--- src/rtl/image_raster_reader_pkg.sv ---
// Shared types for the raster reader: coordinate widths, FSM states, and the pixel record
// that travels from the memory read stage through the output FIFO.
package image_pkg;

    localparam int XBits        = 9;
    localparam int YBits        = 8;
    // Colour field is sized for the widest supported pixel; narrower images zero-extend.
    localparam int MaxColorBits = 16;

    typedef enum logic [1:0] {
        IDLE,
        SCAN,
        DRAIN,
        DONE
    } state_t;

    typedef struct packed {
        logic [MaxColorBits-1:0] data;
        logic [XBits-1:0]        x;
        logic [YBits-1:0]        y;
        logic                    line_end;
        logic                    last;
    } pixel_t;

endpackage

--- src/rtl/image_raster_reader_pixel_fifo.sv ---
// First-word-fall-through FIFO of pixel records. The head entry is visible whenever
// count is non-zero. Push and pop in the same cycle leave count unchanged.
module pixel_fifo
    import image_pkg::*;
#(
    parameter int Depth   = 4,
    localparam int PtrBits = $clog2(Depth)
) (
    input  logic             clk,
    input  logic             rst,
    input  logic             push,
    input  pixel_t           push_data,
    input  logic             pop,
    output pixel_t           head,
    output logic [PtrBits:0] count
);

    pixel_t             mem [Depth];
    logic [PtrBits-1:0] wr_ptr;
    logic [PtrBits-1:0] rd_ptr;

    // Storage array: written on push, no reset needed since count gates visibility.
    always_ff @(posedge clk) begin
        if (push) begin
            mem[wr_ptr] <= push_data;
        end
    end

    // Pointers and occupancy; Depth is a power of two so pointers wrap naturally.
    always_ff @(posedge clk) begin
        if (rst) begin
            wr_ptr <= '0;
            rd_ptr <= '0;
            count  <= '0;
        end else begin
            if (push) begin
                wr_ptr <= wr_ptr + 1'b1;
            end
            if (pop) begin
                rd_ptr <= rd_ptr + 1'b1;
            end
            case ({push, pop})
                2'b10:   count <= count + 1'b1;
                2'b01:   count <= count - 1'b1;
                default: count <= count;
            endcase
        end
    end

    assign head = mem[rd_ptr];

endmodule

--- src/rtl/image_raster_reader.sv ---
// Raster-order image reader. Issues one memory address per cycle while output credits
// remain, tracks each read through a two-stage in-flight pipeline (issue, read), and
// pushes the returned pixel with its coordinates into an output FIFO that feeds a
// valid/ready stream.
//
// Handshake: a pixel transfers on a rising edge where PixelValid and PixelReady are both 1.
// PixelValid never drops and the pixel fields never change until that transfer happens.
module image_raster_reader
    import image_pkg::*;
#(
    parameter int Width     = 5,
    parameter int Height    = 10,
    parameter int ColorBits = 3,
    parameter int FifoDepth = 4
) (
    input  logic                 clk,
    input  logic                 rst,
    input  logic                 Start,
    output logic                 Busy,
    output logic                 Done,
    output logic [XBits-1:0]     XRead,
    output logic [YBits-1:0]     YRead,
    input  logic [ColorBits-1:0] ReadValue,
    output logic                 PixelValid,
    input  logic                 PixelReady,
    output logic [ColorBits-1:0] PixelData,
    output logic [XBits-1:0]     PixelX,
    output logic [YBits-1:0]     PixelY,
    output logic                 LineEnd,
    output logic                 PixelLast,
    output state_t               State
);

    localparam int                CntBits = $clog2(FifoDepth) + 1;
    localparam logic [XBits-1:0]  XLast   = XBits'(Width - 1);
    localparam logic [YBits-1:0]  YLast   = YBits'(Height - 1);

    state_t             state;
    logic               iss_v, iss_le, iss_last;
    logic               rd_v, rd_le, rd_last;
    logic [XBits-1:0]   rd_x;
    logic [YBits-1:0]   rd_y;
    logic [CntBits-1:0] fifo_count;
    logic [CntBits:0]   in_use;
    logic               issue, push, pop;
    logic [XBits-1:0]   next_x;
    logic [YBits-1:0]   next_y;
    logic               next_le, next_last;
    pixel_t             push_pix, head;
    logic               unused_data;

    // Credit check and next raster address; Start in IDLE always restarts at (0,0).
    always_comb begin
        in_use = (CntBits+1)'(fifo_count) + (CntBits+1)'(iss_v) + (CntBits+1)'(rd_v);
        issue  = (state == IDLE && Start) ||
                 (state == SCAN && in_use < (CntBits+1)'(FifoDepth));
        next_x = '0;
        next_y = '0;
        if (state != IDLE) begin
            if (XRead == XLast) begin
                next_x = '0;
                next_y = YRead + 1'b1;
            end else begin
                next_x = XRead + 1'b1;
                next_y = YRead;
            end
        end
        next_le   = (next_x == XLast);
        next_last = next_le && (next_y == YLast);
    end

    // FSM, address registers and the issue/read in-flight stages.
    always_ff @(posedge clk) begin
        if (rst) begin
            state    <= IDLE;
            XRead    <= '0;
            YRead    <= '0;
            iss_v    <= 1'b0;
            iss_le   <= 1'b0;
            iss_last <= 1'b0;
            rd_v     <= 1'b0;
            rd_x     <= '0;
            rd_y     <= '0;
            rd_le    <= 1'b0;
            rd_last  <= 1'b0;
        end else begin
            iss_v <= issue;
            if (issue) begin
                XRead    <= next_x;
                YRead    <= next_y;
                iss_le   <= next_le;
                iss_last <= next_last;
            end
            rd_v    <= iss_v;
            rd_x    <= XRead;
            rd_y    <= YRead;
            rd_le   <= iss_le;
            rd_last <= iss_last;
            case (state)
                IDLE:  if (Start) state <= next_last ? DRAIN : SCAN;
                SCAN:  if (issue && next_last) state <= DRAIN;
                DRAIN: if (pop && fifo_count == CntBits'(1) && !rd_v && !iss_v) state <= DONE;
                DONE:  state <= IDLE;
                default: state <= IDLE;
            endcase
        end
    end

    // Memory data is valid the cycle after the read stage; capture it with its tags.
    always_comb begin
        push_pix          = '0;
        push_pix.data     = MaxColorBits'(ReadValue);
        push_pix.x        = rd_x;
        push_pix.y        = rd_y;
        push_pix.line_end = rd_le;
        push_pix.last     = rd_last;
    end

    assign push = rd_v;
    assign pop  = PixelValid && PixelReady;

    pixel_fifo #(.Depth(FifoDepth)) u_fifo (
        .clk       (clk),
        .rst       (rst),
        .push      (push),
        .push_data (push_pix),
        .pop       (pop),
        .head      (head),
        .count     (fifo_count)
    );

    assign PixelValid  = (fifo_count != '0);
    assign PixelData   = PixelValid ? head.data[ColorBits-1:0] : '0;
    assign PixelX      = PixelValid ? head.x : '0;
    assign PixelY      = PixelValid ? head.y : '0;
    assign LineEnd     = PixelValid && head.line_end;
    assign PixelLast   = PixelValid && head.last;
    assign unused_data = ^head.data;

    assign Busy  = (state != IDLE);
    assign Done  = (state == DONE);
    assign State = state;

endmodule

--- config.mk ---
export PLATFORM = ihp-sg13g2
export DESIGN_NAME = image_raster_reader
export DESIGN_NICKNAME = d
export VERILOG_FILES = /design/src/rtl/image_raster_reader_pkg.sv /design/src/rtl/image_raster_reader_pixel_fifo.sv /design/src/rtl/image_raster_reader.sv
export SDC_FILE = /design/constraint.sdc
export NUM_CORES = 1
export LEC_CHECK = 0
export BUFFER_PORTS_ARGS = -buffer_cell sg13g2_buf_2
export CAP_MARGIN = 30
export CORE_ASPECT_RATIO = 0.6
export CORE_MARGIN = 35
export CORE_UTILIZATION = 25
export DETAILED_ROUTE_END_ITERATION = 16
export GPL_TIMING_DRIVEN = 1
export PLACE_DENSITY = 0.39
export SETUP_SLACK_MARGIN = 0.15
export SYNTH_ARGS = -nofsm -noshare
export SYNTH_HDL_FRONTEND = slang
export SYNTH_SLANG_ARGS = --single-unit
--- constraint.sdc ---
create_clock -name clk -period 2.5 [get_ports clk]
set_clock_uncertainty 0.15 [all_clocks]
set_input_delay 0.5 -clock clk [delete_from_list [all_inputs] [get_ports clk]]
set_output_delay 0.5 -clock clk [all_outputs]
set_load 0.1 [all_outputs]
* Word level (Yosys, flattened, before mapping) *
Memories as Yosys holds them, arrays and structs flattened. A register that Yosys moved wholly into a read port is not among the register bits.
Cells that the tools add are included.
W data, S select, Z words.

cells by class
  reduce and logical (&&, ||, !) cells = 18
  equality and inequality tests = 12
  magnitude comparators = 1
  $add $sub $neg = 8
  muxes and demuxes = 17

operators with widths
  operator               number
  $mux W9                3
  $mux W8                3
  $eq A9 B3 Y1 const B   2
  $mux W2                6
  $logic_and A1 B1 Y1    10
  $add A9 B1 Y9 const B  1
  $add A8 B1 Y8 const B  1
  $eq A8 B4 Y1 const B   1
  $pmux W2 S4            1
  $eq A2 B2 Y1 const B   3
  $pmux W3 S2            1
  $add A2 B1 Y2 const B  2
  $add A3 B1 Y4          1
  $add A4 B1 Y4          1
  $eq A2 B1 Y1 const B   2
  $lt A4 B3 Y1 const B   1
  $ne A2 B2 Y1 const B   2
  $reduce_bool A2 Y1     2
  $add A3 B1 Y3 const B  1
  $eq A3 B1 Y1 const B   1
  $mux W3                1
  $reduce_and A3 Y1      1
  $reduce_bool A3 Y1     1
  $sub A3 B1 Y3 const B  1
  other kinds (5)        7

word-level totals
  input port bits = 7
  logic and storage cells = 71
  memories = 1
  register bits after elaboration = 49
  output and inout bits = 44
  RAM bits = 88

memories
  memory      depth  bits a word  rd ports  clocked after memory_dff  wr ports  RTL line                              text
  u_fifo.mem  4      22           1         1                         1         image_raster_reader_pixel_fifo.sv:18  pixel_t mem [Depth];

* Longest topological paths before layout *
Gate-level depths: netlist of run 1.

  depth in word-level cells = 8
  mapped depth = 10
  depth with buffers taken out = 7

* Modules after synthesis *
From an unflattened synthesis of run 1, not the netlist that was laid out.

second synthesis, totals
  cell total of the unflattened synthesis = 632
  area, all modules = 16286.0 µm²

by module, submodules not included
  module               area an instance (µm²)  cells an instance  times used  sequential area each (µm²)
  pixel_fifo           12317.9                 383                1           7299.3
  image_raster_reader  3968.1                  249                1           2057.5

* Worst setup path after synthesis of run 1 *
OpenSTA, ideal clock, no wires.

  path kind = register -> output
  start = register with a tool-made name
  end = output port PixelData[0]
  slack = 0.313 ns
  cell stages (with the launch flop) = 5
  buffers on the path = 2
  data arrival time = 1.537 ns
  cell sequence = dfrbpq_1 buf_1 buf_1 mux4_1 nor2b_1

RTL lines
  what           RTL line                   text
  end, declared  image_raster_reader.sv:26  output logic [ColorBits-1:0] PixelData,

==> impl_results.md, run 1 <==
* Gr usage total at 0.0379
* Global placer's final weighted congestion at approximately 0.47
* Critical path endpoint category: output pin
* Number of inserted diodes at 0
* DRC Markers at 0
* Kind of launch point of the worst setup path: register
* Number of global-route vias before repair at 4727
* Congestion Overflow GR at 0
* Biggest area contributors in the synthesized netlist: sg13g2_dfrbpq_1 58%, sg13g2_mux2_1 14%, sg13g2_mux4_1 7.2%
* Synthesized area per cell at around 23 um2
* Area of the mapped netlist at about 12000 um2
* Biggest area consumer among synthesized cells: sg13g2_dfrbpq_1
* Synth top area share at 0.582
* Total Power at between 7 and 8 mW
* Die H at 238 um
* Count of pins on the block boundary at 51
* Placeable core region at 45300 um2
* Setup_tns at 0 ns
* Number of buffers created by CTS at 49
* Violations in the final reports: max-fanout violations
* Maximum resistive drop on vdd at slightly below 8 mV
* Wire length on Metal4 at 144 um
* Switching Share at 0.162
* Highest net fanout along the worst path at 8
* Final Hold Viols at 0
* Logic gate share of total power at 0.045
* Post-CTS Repair Setup Buffers at 0
* First-pass GRT wire length at between 30000 and 40000 um
* Number of maximum-capacitance violations at 0
* Data arrival time of the worst path at ~1.5 ns
* Pwr/cell area at around 470 nW/um2
* Unrepaired setup endpoints after global routing: no
* P_int at about 6.1 mW
* Number of different library cells in the post-synthesis netlist at 32
* CTS max path bufs at 3
* Count of synthesis-stage warnings from yosys at 1
* Share of power burned in registers at 0.429
* Total instance count after detailed placement at around 700
* Final number of max-transition violations at 0
* Result of the run: complete, but fails checks
* Quantity of hold-fixing buffers added after cts at 0
* Routed length on Metal2 at about 12000 um
* Normalized max-slew margin at 0.709
* Register bit count reported by yosys at 139
* Area of the multi-input gates at 4430 um2
* Top metal layer carrying routed signals: Metal4
* Maximum cell stage delay along the critical path at about 0.33 ns
* Number of tap cells added at floorplan at 0
* Drt initial violations at between 70 and 80
* First-pass DRT Iterations at 4
* Critical Path, Cell by Cell: buf_2, mux4_1, nor2b_1, buf_2
* Count of final setup violators at 0
* Initial antenna violation count at 0
* Initial core utilization at 0.258
* P_sw at between 1 and 1.5 mW
* Proportion of layout cells with a drive suffix above 1 at 0.145
* Worst reg2reg path startpoint: push$_SDFF_PP0_
* Final Hold Slack at about 0.12 ns
* Final #Nets at around 760
* Proportion of synthesized chip area in sequential cells at 0.582
* Fin cells at around 760
* Total die area at between 80000 and 90000 um2
* Vias after detailed routing at between 4000 and 5000
* Number of nets with antenna violations after routing at 0
* Worst-path clk slew at approximately 0.02 ns
* Core Rows at between 40 and 50
* Sum of buffers and inverters on the critical path at 2
* Average via count per standard cell at approximately 5.6
* Average wire length per cell after detail routing at a little over 30 um
* Amount of wire on Metal3 after detailed routing at roughly 12000 um
* Fillers at ~2900
* Data required time of the critical path at roughly 1.9 ns
* Number of resized instances in the post-cts repair step at 0
* Highest attainable clock frequency at about 0.47 GHz
* Later-pin clock latency in the skew report at between 0.2 and 0.3 ns
* Num Clock Sinks at between 100 and 150
* Die width at between 300 and 400 um
* Portion of total power attributed to the clock network at 0.527
* Pins over their fanout limit at 1
* Top cell by count, worst path: sg13g2_buf_2
* Worst min-delay path category: register to register
* Most frequently used flop master after synthesis: sg13g2_dfrbpq_1
* Gate count after technology mapping at 511
* Signed area change from the synthesized netlist to the final layout at 31.7%
* Largest net degree at the start of global routing at 17
* Final clock period utilization by the worst path at 0.856
* Port Buffers at 50
* Hold_sp: iss_last$_SDFFE_PP0P_
* Number of H-tree branching levels at 5
* Detailed Place HPWL at around 18000 um
* CTS root buf: sg13g2_buf_16
* CP max stage cell: sg13g2_dfrbpq_1
* Family with the most delay on the worst path: buffers and inverters
* Final Routed Wirelength at 23500 um
* Footprint of the flip-flops and latches at about 6800 um2
* Critical Setup Path Class: register to output pin
* Pleak at roughly 2000 nW
* Commonest cells after routing, fill and taps aside: 139 x sg13g2_dfrbpq_1, 139 x sg13g2_tiehi, 91 x sg13g2_mux2_1, 57 x sg13g2_buf_2, 49 x sg13g2_buf_16
* Period minus WS final at around 2.1 ns
* Worst-margin pin slew at roughly 0.73 ns
* TritonCTS clock tree: built
worst paths after layout:
path / endpoint / slack [ns] / cells after the start
worst min-delay path: rd_last$_SDFF_PP0_ / 0.12 / 1
worst max-delay path: PixelY[0] / 0.36 / 4
worst max register to register: YRead[7]$_SDFFE_PP0P_ / 0.67 / 8
worst min register to register: rd_last$_SDFF_PP0_ / 0.12 / 1
synthesized netlist by cell type (2+ instances only):
cell type and number:
sg13g2_dfrbpq_1 139, sg13g2_mux2_1 91, sg13g2_nor2b_1 42, sg13g2_a21oi_1 33
sg13g2_buf_1 30, sg13g2_nor2_1 29, sg13g2_mux4_1 22, sg13g2_inv_1 13
sg13g2_nand2_1 12, sg13g2_buf_2 11, sg13g2_o21ai_1 11, sg13g2_and2_1 9
sg13g2_nor3_1 9, sg13g2_nand4_1 7, sg13g2_nand3_1 6, sg13g2_a221oi_1 5
sg13g2_and4_1 5, sg13g2_nand3b_1 5, sg13g2_xnor2_1 4, sg13g2_a21o_1 3
sg13g2_a22oi_1 3, sg13g2_and3_1 3, sg13g2_nor3_2 3, sg13g2_nor4_1 3
sg13g2_xor2_1 3, sg13g2_buf_8 2, sg13g2_nand2b_1 2, sg13g2_or2_1 2
power by group through the flow:
stage	combinational (mW)	sequential, mW	clock (mW)
2_1_floorplan	0.260	3.13	0
3_3_place_gp	0.328	3.13	0
3_5_place_dp	0.328	3.13	0
4_1_cts	0.329	3.11	3.87
5_1_grt	0.356	3.12	3.98
6_report	0.325	3.11	3.83
routing by layer:
metal / vias up / GRT usage
Metal5: - / 0
Metal2: 1941 / 0.0846
Metal4: 0 / 0
Metal1: 2305 / -
Metal3: 40 / 0.0686
kinds of logic after synthesis:
family | Yosys count | synth area share
AOI/OAI and AO/OA | 55 | 0.0464
xor gates and xnor gates | 7 | 0.00868
buffers and inverters | 57 | 0.0385
DFF | 139 | 0.582
muxes | 114 | 0.214
other | 1 | 0.000620
and+or+nand+nor | 138 | 0.109
flip-flops by register name, indices dropped and copies added, names as in the netlist, 2 cells and up, named ones only:
name,cells
u_fifo.mem,88
YRead,8
u_fifo.rd_ptr,2
u_fifo.count,3
XRead,9
u_fifo.wr_ptr,2
rd_y,8
rd_x,9
State,2
final cells by class:
| class | count | share of cell area |
|---|---|---|
| tie | 139 | 0.0655 |
| clock buffer | 49 | 0.144 |
| clock inverter | 11 | 0.00389 |
| inverter | 13 | 0.00459 |
| timing repair buffer | 96 | 0.0519 |
| sequential | 139 | 0.442 |
| multi-input combinational | 314 | 0.288 |
stage by stage:
step / instance area, um2 / setup WS (ns) / util
2_1_floorplan: 12700 / 0.313 / -
3_3_place_gp: 13100 / 0.626 / 0.289
3_5_place_dp: 13100 / 0.623 / 0.289
4_1_cts: 15400 / 0.298 / 0.340
5_1_grt: 15400 / 0.223 / 0.340
6_report: 15400 / 0.359 / 0.340
Note: power is estimated with default switching activity, not from simulation.
==> run 2, diff against run 1 <==
BUFFER_PORTS_ARGS = -buffer_cell sg13g2_buf_1   (was -buffer_cell sg13g2_buf_2)
==> run 2 against run 1 <==
Compared with the run above: the run still ends with max-fanout violations unresolved; sequential power about the same; critical path depth unchanged; wire length increased by 1.7%; maximum frequency decreased by 3.4%; core utilization decreased by 0.14 points; largest power group unchanged; global-route usage increased by 0.081 points; flip-flop and latch count unchanged; combinational power increased by 2%; power increased by 0.12%; critical path type unchanged; cell count decreased by 1.4%; design area decreased by 0.42%; clock-buffer cell count unchanged.
==> impl_results.md, run 2 (synthesized netlist as in run 1, its figures left out) <==
* Final clock period utilization by the worst path at 0.886 (+0.0297)
* Data arrival time of the worst path at 1.57 ns (+0.08 ns)
* Congestion Overflow GR at 0 (unchanged)
* Number of buffers created by CTS at 49 (unchanged)
* Violations in the final reports: max-fanout violations
* Drt initial violations at 113 (+47%)
* Hold worst-path end: rd_le$_SDFF_PP0_
* Final Hold Slack at 0.129 ns (+0.00499 ns)
* Final number of max-transition violations at 0 (unchanged)
* Final Routed Wirelength at 23900 um (+1.7%)
* Num Clock Sinks at 139 (unchanged)
* Critical Path, Cell by Cell: buf_2, mux4_1, nor2b_1, buf_1
* Final Hold Viols at 0 (unchanged)
* Unrepaired setup endpoints after global routing: no
* Port Buffers at 50 (unchanged)
* Critical Setup Path Class: register to output pin
* Regs by FF count: u_fifo.mem: 88 flops, XRead: 9 flops, rd_x: 9 flops
* CTS max path bufs at 3 (unchanged)
* Total die area at 83000 um2 (unchanged)
* Die width at 349 um (unchanged)
* Core Rows at 43 (unchanged)
* TritonCTS clock tree: built
* Proportion of layout cells with a drive suffix above 1 at 0.107 (-0.0379)
* Kind of launch point of the worst setup path: register
* Count of pins on the block boundary at 51 (unchanged)
* Final Core Density at 0.338 (-0.00144)
* Gr usage total at 0.0387 (+0.000807)
* Global placer's final weighted congestion at 0.467 (+0.19%)
* Number of maximum-capacitance violations at 0 (unchanged)
* Signed area change from the synthesized netlist to the final layout at 31.1%
* Result of the run: complete, but fails checks
* Average via count per standard cell at 5.65 (+0.33%)
* First-pass GRT wire length at 35700 um (+1.7%)
* Number of global-route vias before repair at 4760 (+0.70%)
* CTS root buf: sg13g2_buf_16
* Normalized max-slew margin at 0.770 (+0.0611)
* Placeable core region at 45300 um2 (unchanged)
* Pleak at 1980 nW (+0.41%)
* Setup_tns at 0 ns (unchanged)
* First-pass DRT Iterations at 4 (unchanged)
* Worst-margin pin slew at 0.576 ns (-0.153 ns)
* Number of nets with antenna violations after routing at 0 (unchanged)
* CP max stage cell: sg13g2_buf_1
* Pins over their fanout limit at 1 (unchanged)
* Biggest register: u_fifo.mem
* Detailed Place HPWL at 18000 um (+1.5%)
* Worst R2R Path Depth at 7 (-1)
* Final #Nets at 748 (-1.4%)
* Highest attainable clock frequency at 0.451 GHz (-3.4%)
* Initial core utilization at 0.258 (unchanged)
* Hold_sp: iss_le$_SDFFE_PP0P_
* Worst Hold Depth at 1 (unchanged)
* Worst reg2reg endpoint: State[0]$_SDFFE_PP0P_
* Internal reg-to-reg setup slack at 0.67 ns (about the same)
* Number of H-tree branching levels at 5 (unchanged)
* Pwr/cell area at 474 nW/um2 (+0.55%)
* Flip-flop count of the largest register after layout at 88 (unchanged)
* Commonest cells after routing, fill and taps aside: 139 x sg13g2_tiehi, 138 x sg13g2_dfrbpq_1, 91 x sg13g2_mux2_1, 60 x sg13g2_buf_1, 49 x sg13g2_buf_16
* Initial antenna violation count at 0 (unchanged)
* Fillers at 2857 (-0.28%)
* Post-CTS Repair Setup Buffers at 0 (unchanged)
* Maximum resistive drop on vdd at 5.24 mV (-33%)
* Data required time of the critical path at 1.85 ns (about the same)
* Vias after detailed routing at 4238 (-1.1%)
* Count of final setup violators at 0 (unchanged)
* Most common cell after layout, fill and taps aside: sg13g2_tiehi
* DRC Markers at 0 (unchanged)
* Period minus WS final at 2.22 ns (+0.0743 ns)
* Worst reg2reg path startpoint: XRead[0]$_SDFFE_PP0P_
* Die H at 238 um (unchanged)
* Average wire length per cell after detail routing at 31.9 um (+3.2%)
* Number of inserted diodes at 0 (unchanged)
* Critical path endpoint category: output pin
* Maximum cell stage delay along the critical path at 0.35 ns (+0.02 ns)
* Number of tap cells added at floorplan at 0 (unchanged)
* Largest net degree at the start of global routing at 17 (unchanged)
* Highest net fanout along the worst path at 8 (unchanged)
* Worst-path clk slew at 0.02 ns (about the same)
* Worst min-delay path category: register to register
* Later-pin clock latency in the skew report at 0.28 ns (about the same)
## run 2: metal layers
metal   part of all wire  routed length (um)  global-route usage
Metal5                 0                   0                   0
Metal4            0.0073                 175                   0
Metal3              0.51               12200              0.0733
Metal2              0.48               11600              0.0822
## run 2: area by class of cell
type                       count  area, um2  area share
inverter                      13       70.8     0.00461
multi-input combinational    314       4440       0.289
clock inverter                11       59.9     0.00390
tie                          139       1010      0.0658
clock buffer                  49       2220       0.145
timing repair buffer          85        726      0.0473
sequential                   139       6810       0.444
## run 2: power breakdown
part           total [mW]  internal [mW]  switching [mW]
sequential           3.11           3.08          0.0271
combinational       0.330          0.152           0.179
clock                3.83           2.85           0.980
total                7.27           6.08            1.19
## run 2: through the flow
stage | cell area, um2 | cells | total power, mW | worst slack, ns
floorplan | 12700 | 649 | 3.39 | 0.313
global placement | 13000 | 690 | 3.46 | 0.544
detailed placement | 13000 | 690 | 3.46 | 0.535
CTS | 15300 | 750 | 7.32 | 0.205
global route | 15300 | 750 | 7.46 | 0.158
finish | 15300 | 750 | 7.27 | 0.285
## run 2: what timing repair did
action / in CTS / in global routing
hold buffers: 0 / 0
gates resized for setup: 0 / 3
setup endpoints to repair: 0 / 5
## run 2: worst max-delay path, delay by kind of cell, from the launching register on
family / cells / cell delay [ns]
DFF: 1 / 0.33
muxes: 1 / 0.21
buffers and inverters: 2 / 0.64
and+or+nand+nor: 1 / 0.09
## run 2: worst max-delay path by stage
stage / endpoint / cells past startpoint
floorplan: PixelData[0] / 4
global placement: PixelX[5] / 4
detailed placement: PixelX[2] / 4
CTS: PixelX[2] / 4
global route: PixelX[5] / 4
finish: PixelX[5] / 4
==> run 3, diff against run 2 <==
PLACE_DENSITY = not set   (was 0.39)
==> run 3 against run 2 <==
Compared with the run above: the flow still finishes with violations (max-fanout violations); critical path depth increased by 1; worst hold slack got worse by 0.0024 ns; core utilization increased by 0.34 points; first-iteration DRC count increased by 19%; maximum frequency increased by 0.33%; critical endpoint is now PixelY[1].
==> impl_results.md, run 3 (synthesized netlist as in run 1, its figures left out) <==
* Critical Setup Path Class: register to output pin
* Post-CTS Repair Setup Buffers at 0 (unchanged)
* Logic gate share of total power at 0.044 (about the same)
* Detailed Place HPWL at 17500 um (-2.5%)
* Initial core utilization at 0.258 (unchanged)
* Pins over their fanout limit at 1 (unchanged)
* Fin cells at 758 (+1.1%)
* First-pass DRT Iterations at 4 (unchanged)
* Number of buffers created by CTS at 49 (unchanged)
* Highest net fanout along the worst path at 7 (-1)
* Worst-path clk slew at 0.02 ns (about the same)
* Normalized max-slew margin at 0.727 (-0.0434)
* Pleak at 1980 nW (about the same)
* Num Clock Sinks at 139 (unchanged)
* Unrepaired setup endpoints after global routing: no
* Drt initial violations at 135 (+19%)
* Family with the most delay on the worst path: buffers and inverters
* CP max stage cell: sg13g2_dfrbpq_1
* Die width at 349 um (unchanged)
* Number of maximum-capacitance violations at 0 (unchanged)
* Final Hold Viols at 0 (unchanged)
* Later-pin clock latency in the skew report at 0.29 ns (about the same)
* Worst min-delay path category: register to register
* Portion of total power attributed to the clock network at 0.528 (about the same)
* Fillers at 2800 (-2.0%)
* Share of power burned in registers at 0.428 (about the same)
* Data required time of the critical path at 1.85 ns (about the same)
* Violations in the final reports: max-fanout violations
* Quantity of hold-fixing buffers added after cts at 0 (unchanged)
* Hold_sp: iss_le$_SDFFE_PP0P_
* DRC Markers at 0 (unchanged)
* Final Core Density at 0.342 (+0.00336)
* Number of H-tree branching levels at 5 (unchanged)
* Final clock period utilization by the worst path at 0.883 (-0.00293)
* First-pass GRT wire length at 35200 um (-1.4%)
* Data arrival time of the worst path at 1.56 ns (about the same)
* Initial antenna violation count at 0 (unchanged)
* Number of tap cells added at floorplan at 0 (unchanged)
* Die H at 238 um (unchanged)
* Signed area change from the synthesized netlist to the final layout at 32.4%
* Congestion Overflow GR at 0 (unchanged)
* CTS max path bufs at 3 (unchanged)
* Core Rows at 43 (unchanged)
* Maximum resistive drop on vdd at 10.2 mV (+95%)
* Number of global-route vias before repair at 4772 (+0.25%)
* Count of final setup violators at 0 (unchanged)
* Final #Nets at 756 (+1.1%)
* Vias after detailed routing at 4260 (+0.52%)
* Biggest register: u_fifo.mem
* Average wire length per cell after detail routing at 30.6 um (-3.9%)
* Setup_tns at 0 ns (unchanged)
* Number of nets with antenna violations after routing at 0 (unchanged)
* Design Area, Final at 15500 um2 (+0.99%)
* Gr usage total at 0.0380 (-0.000739)
* Total instance count after detailed placement at 698 (+1.2%)
* Pwr/cell area at 470 nW/um2 (-0.85%)
* Total die area at 83000 um2 (unchanged)
* Number of inserted diodes at 0 (unchanged)
* P_int at 6.08 mW (about the same)
* P_sw at 1.20 mW (+1.1%)
* Final number of max-transition violations at 0 (unchanged)
* Maximum cell stage delay along the critical path at 0.33 ns (-0.02 ns)
* Highest attainable clock frequency at 0.453 GHz (+0.33%)
* Placeable core region at 45300 um2 (unchanged)
* Commonest cells after routing, fill and taps aside: 139 x sg13g2_dfrbpq_1, 139 x sg13g2_tiehi, 91 x sg13g2_mux2_1, 68 x sg13g2_buf_1, 49 x sg13g2_buf_16
* Switching Share at 0.165 (+0.00153)
* Port Buffers at 50 (unchanged)
* Critical Path, Cell by Cell: buf_4, buf_2, mux4_1, nor2b_1, buf_8
* Regs by FF count: u_fifo.mem: 88 flops, XRead: 9 flops, rd_x: 9 flops
* Worst-margin pin slew at 0.684 ns (+0.109 ns)
* Cell area after placement at 13200 um2 (+1.1%)
* Kind of launch point of the worst setup path: register
* Count of pins on the block boundary at 51 (unchanged)
* Average via count per standard cell at 5.62 (-0.54%)
* Period minus WS final at 2.21 ns (-0.00734 ns)
* Proportion of layout cells with a drive suffix above 1 at 0.104 (-0.00245)
* TritonCTS clock tree: built
* Global placer's final weighted congestion at 0.471 (+0.96%)
* Final Routed Wirelength at 23200 um (-2.9%)
* Result of the run: complete, but fails checks
* Sum of buffers and inverters on the critical path at 3 (+1)
* Critical path endpoint category: output pin
* Largest net degree at the start of global routing at 17 (unchanged)
* CTS root buf: sg13g2_buf_16
* Flip-flop count of the largest register after layout at 88 (unchanged)
* Worst reg2reg path startpoint: push$_SDFF_PP0_
==> run 3: cell count changes in the layout (fill, tap and decap cells not counted) <==
cell,previous run,this run
sg13g2_buf_4,9,8
sg13g2_dfrbpq_1,138,139
sg13g2_buf_8,1,8
sg13g2_dfrbpq_2,1,0
sg13g2_buf_1,60,68
sg13g2_buf_2,15,9
==> run 3: worst paths after layout <==
path	to	slack (ns)	cells after the start
max	PixelY[1]	0.29	5
min	rd_le$_SDFF_PP0_	0.13	1
max reg2reg	u_fifo.mem[0][11]$_DFFE_PP_	0.68	5
min reg2reg	rd_le$_SDFF_PP0_	0.13	1
==> run 3: metrics by stage <==
stage | worst slack, ns | power, mW | hold slack (ns)
2_1_floorplan | 0.313 | 3.39 | 0.107
3_3_place_gp | 0.384 | 3.46 | 0.125
3_5_place_dp | 0.379 | 3.46 | 0.128
4_1_cts | 0.179 | 7.31 | 0.131
5_1_grt | 0.164 | 7.46 | 0.143
6_report | 0.292 | 7.28 | 0.127
==> run 3: layout make-up <==
| type | count | area, um2 | area share |
|---|---|---|---|
| sequential | 139 | 6810 | 0.440 |
| multi-input combinational | 314 | 4440 | 0.287 |
| clock buffer | 49 | 2220 | 0.143 |
| tie | 139 | 1010 | 0.0651 |
| timing repair buffer | 93 | 880 | 0.0568 |
| inverter | 13 | 70.8 | 0.00457 |
| clock inverter | 11 | 59.9 | 0.00387 |
==> run 3: routing by layer <==
metal	wire, um	track usage	part of all wire
Metal4	127	0.00108	0.0055
Metal2	11300	0.0798	0.49
Metal3	11800	0.0717	0.51
Metal5	1	0	0.000043
==> run 3: worst reg2reg max path: stages (launching register included) <==
cell	delay, ns
sg13g2_dfrbpq_1	0.24
sg13g2_buf_1	0.18
sg13g2_inv_1	0.08
sg13g2_nor3_1	0.55
sg13g2_buf_1	0.30
sg13g2_mux2_1	0.20
==> run 3: repair_timing <==
action,in CTS,in global routing
endpoints found under the setup margin,14,4
gates resized for setup,3,1
pin swaps,0,0
==> run 3: power groups by stage <==
stage	registers [mW]	clock network, mW	logic (mW)
5_1_grt	3.12	3.99	0.352
6_report	3.11	3.85	0.322
3_5_place_dp	3.13	0	0.323
3_3_place_gp	3.13	0	0.322
2_1_floorplan	3.13	0	0.260
4_1_cts	3.11	3.87	0.325
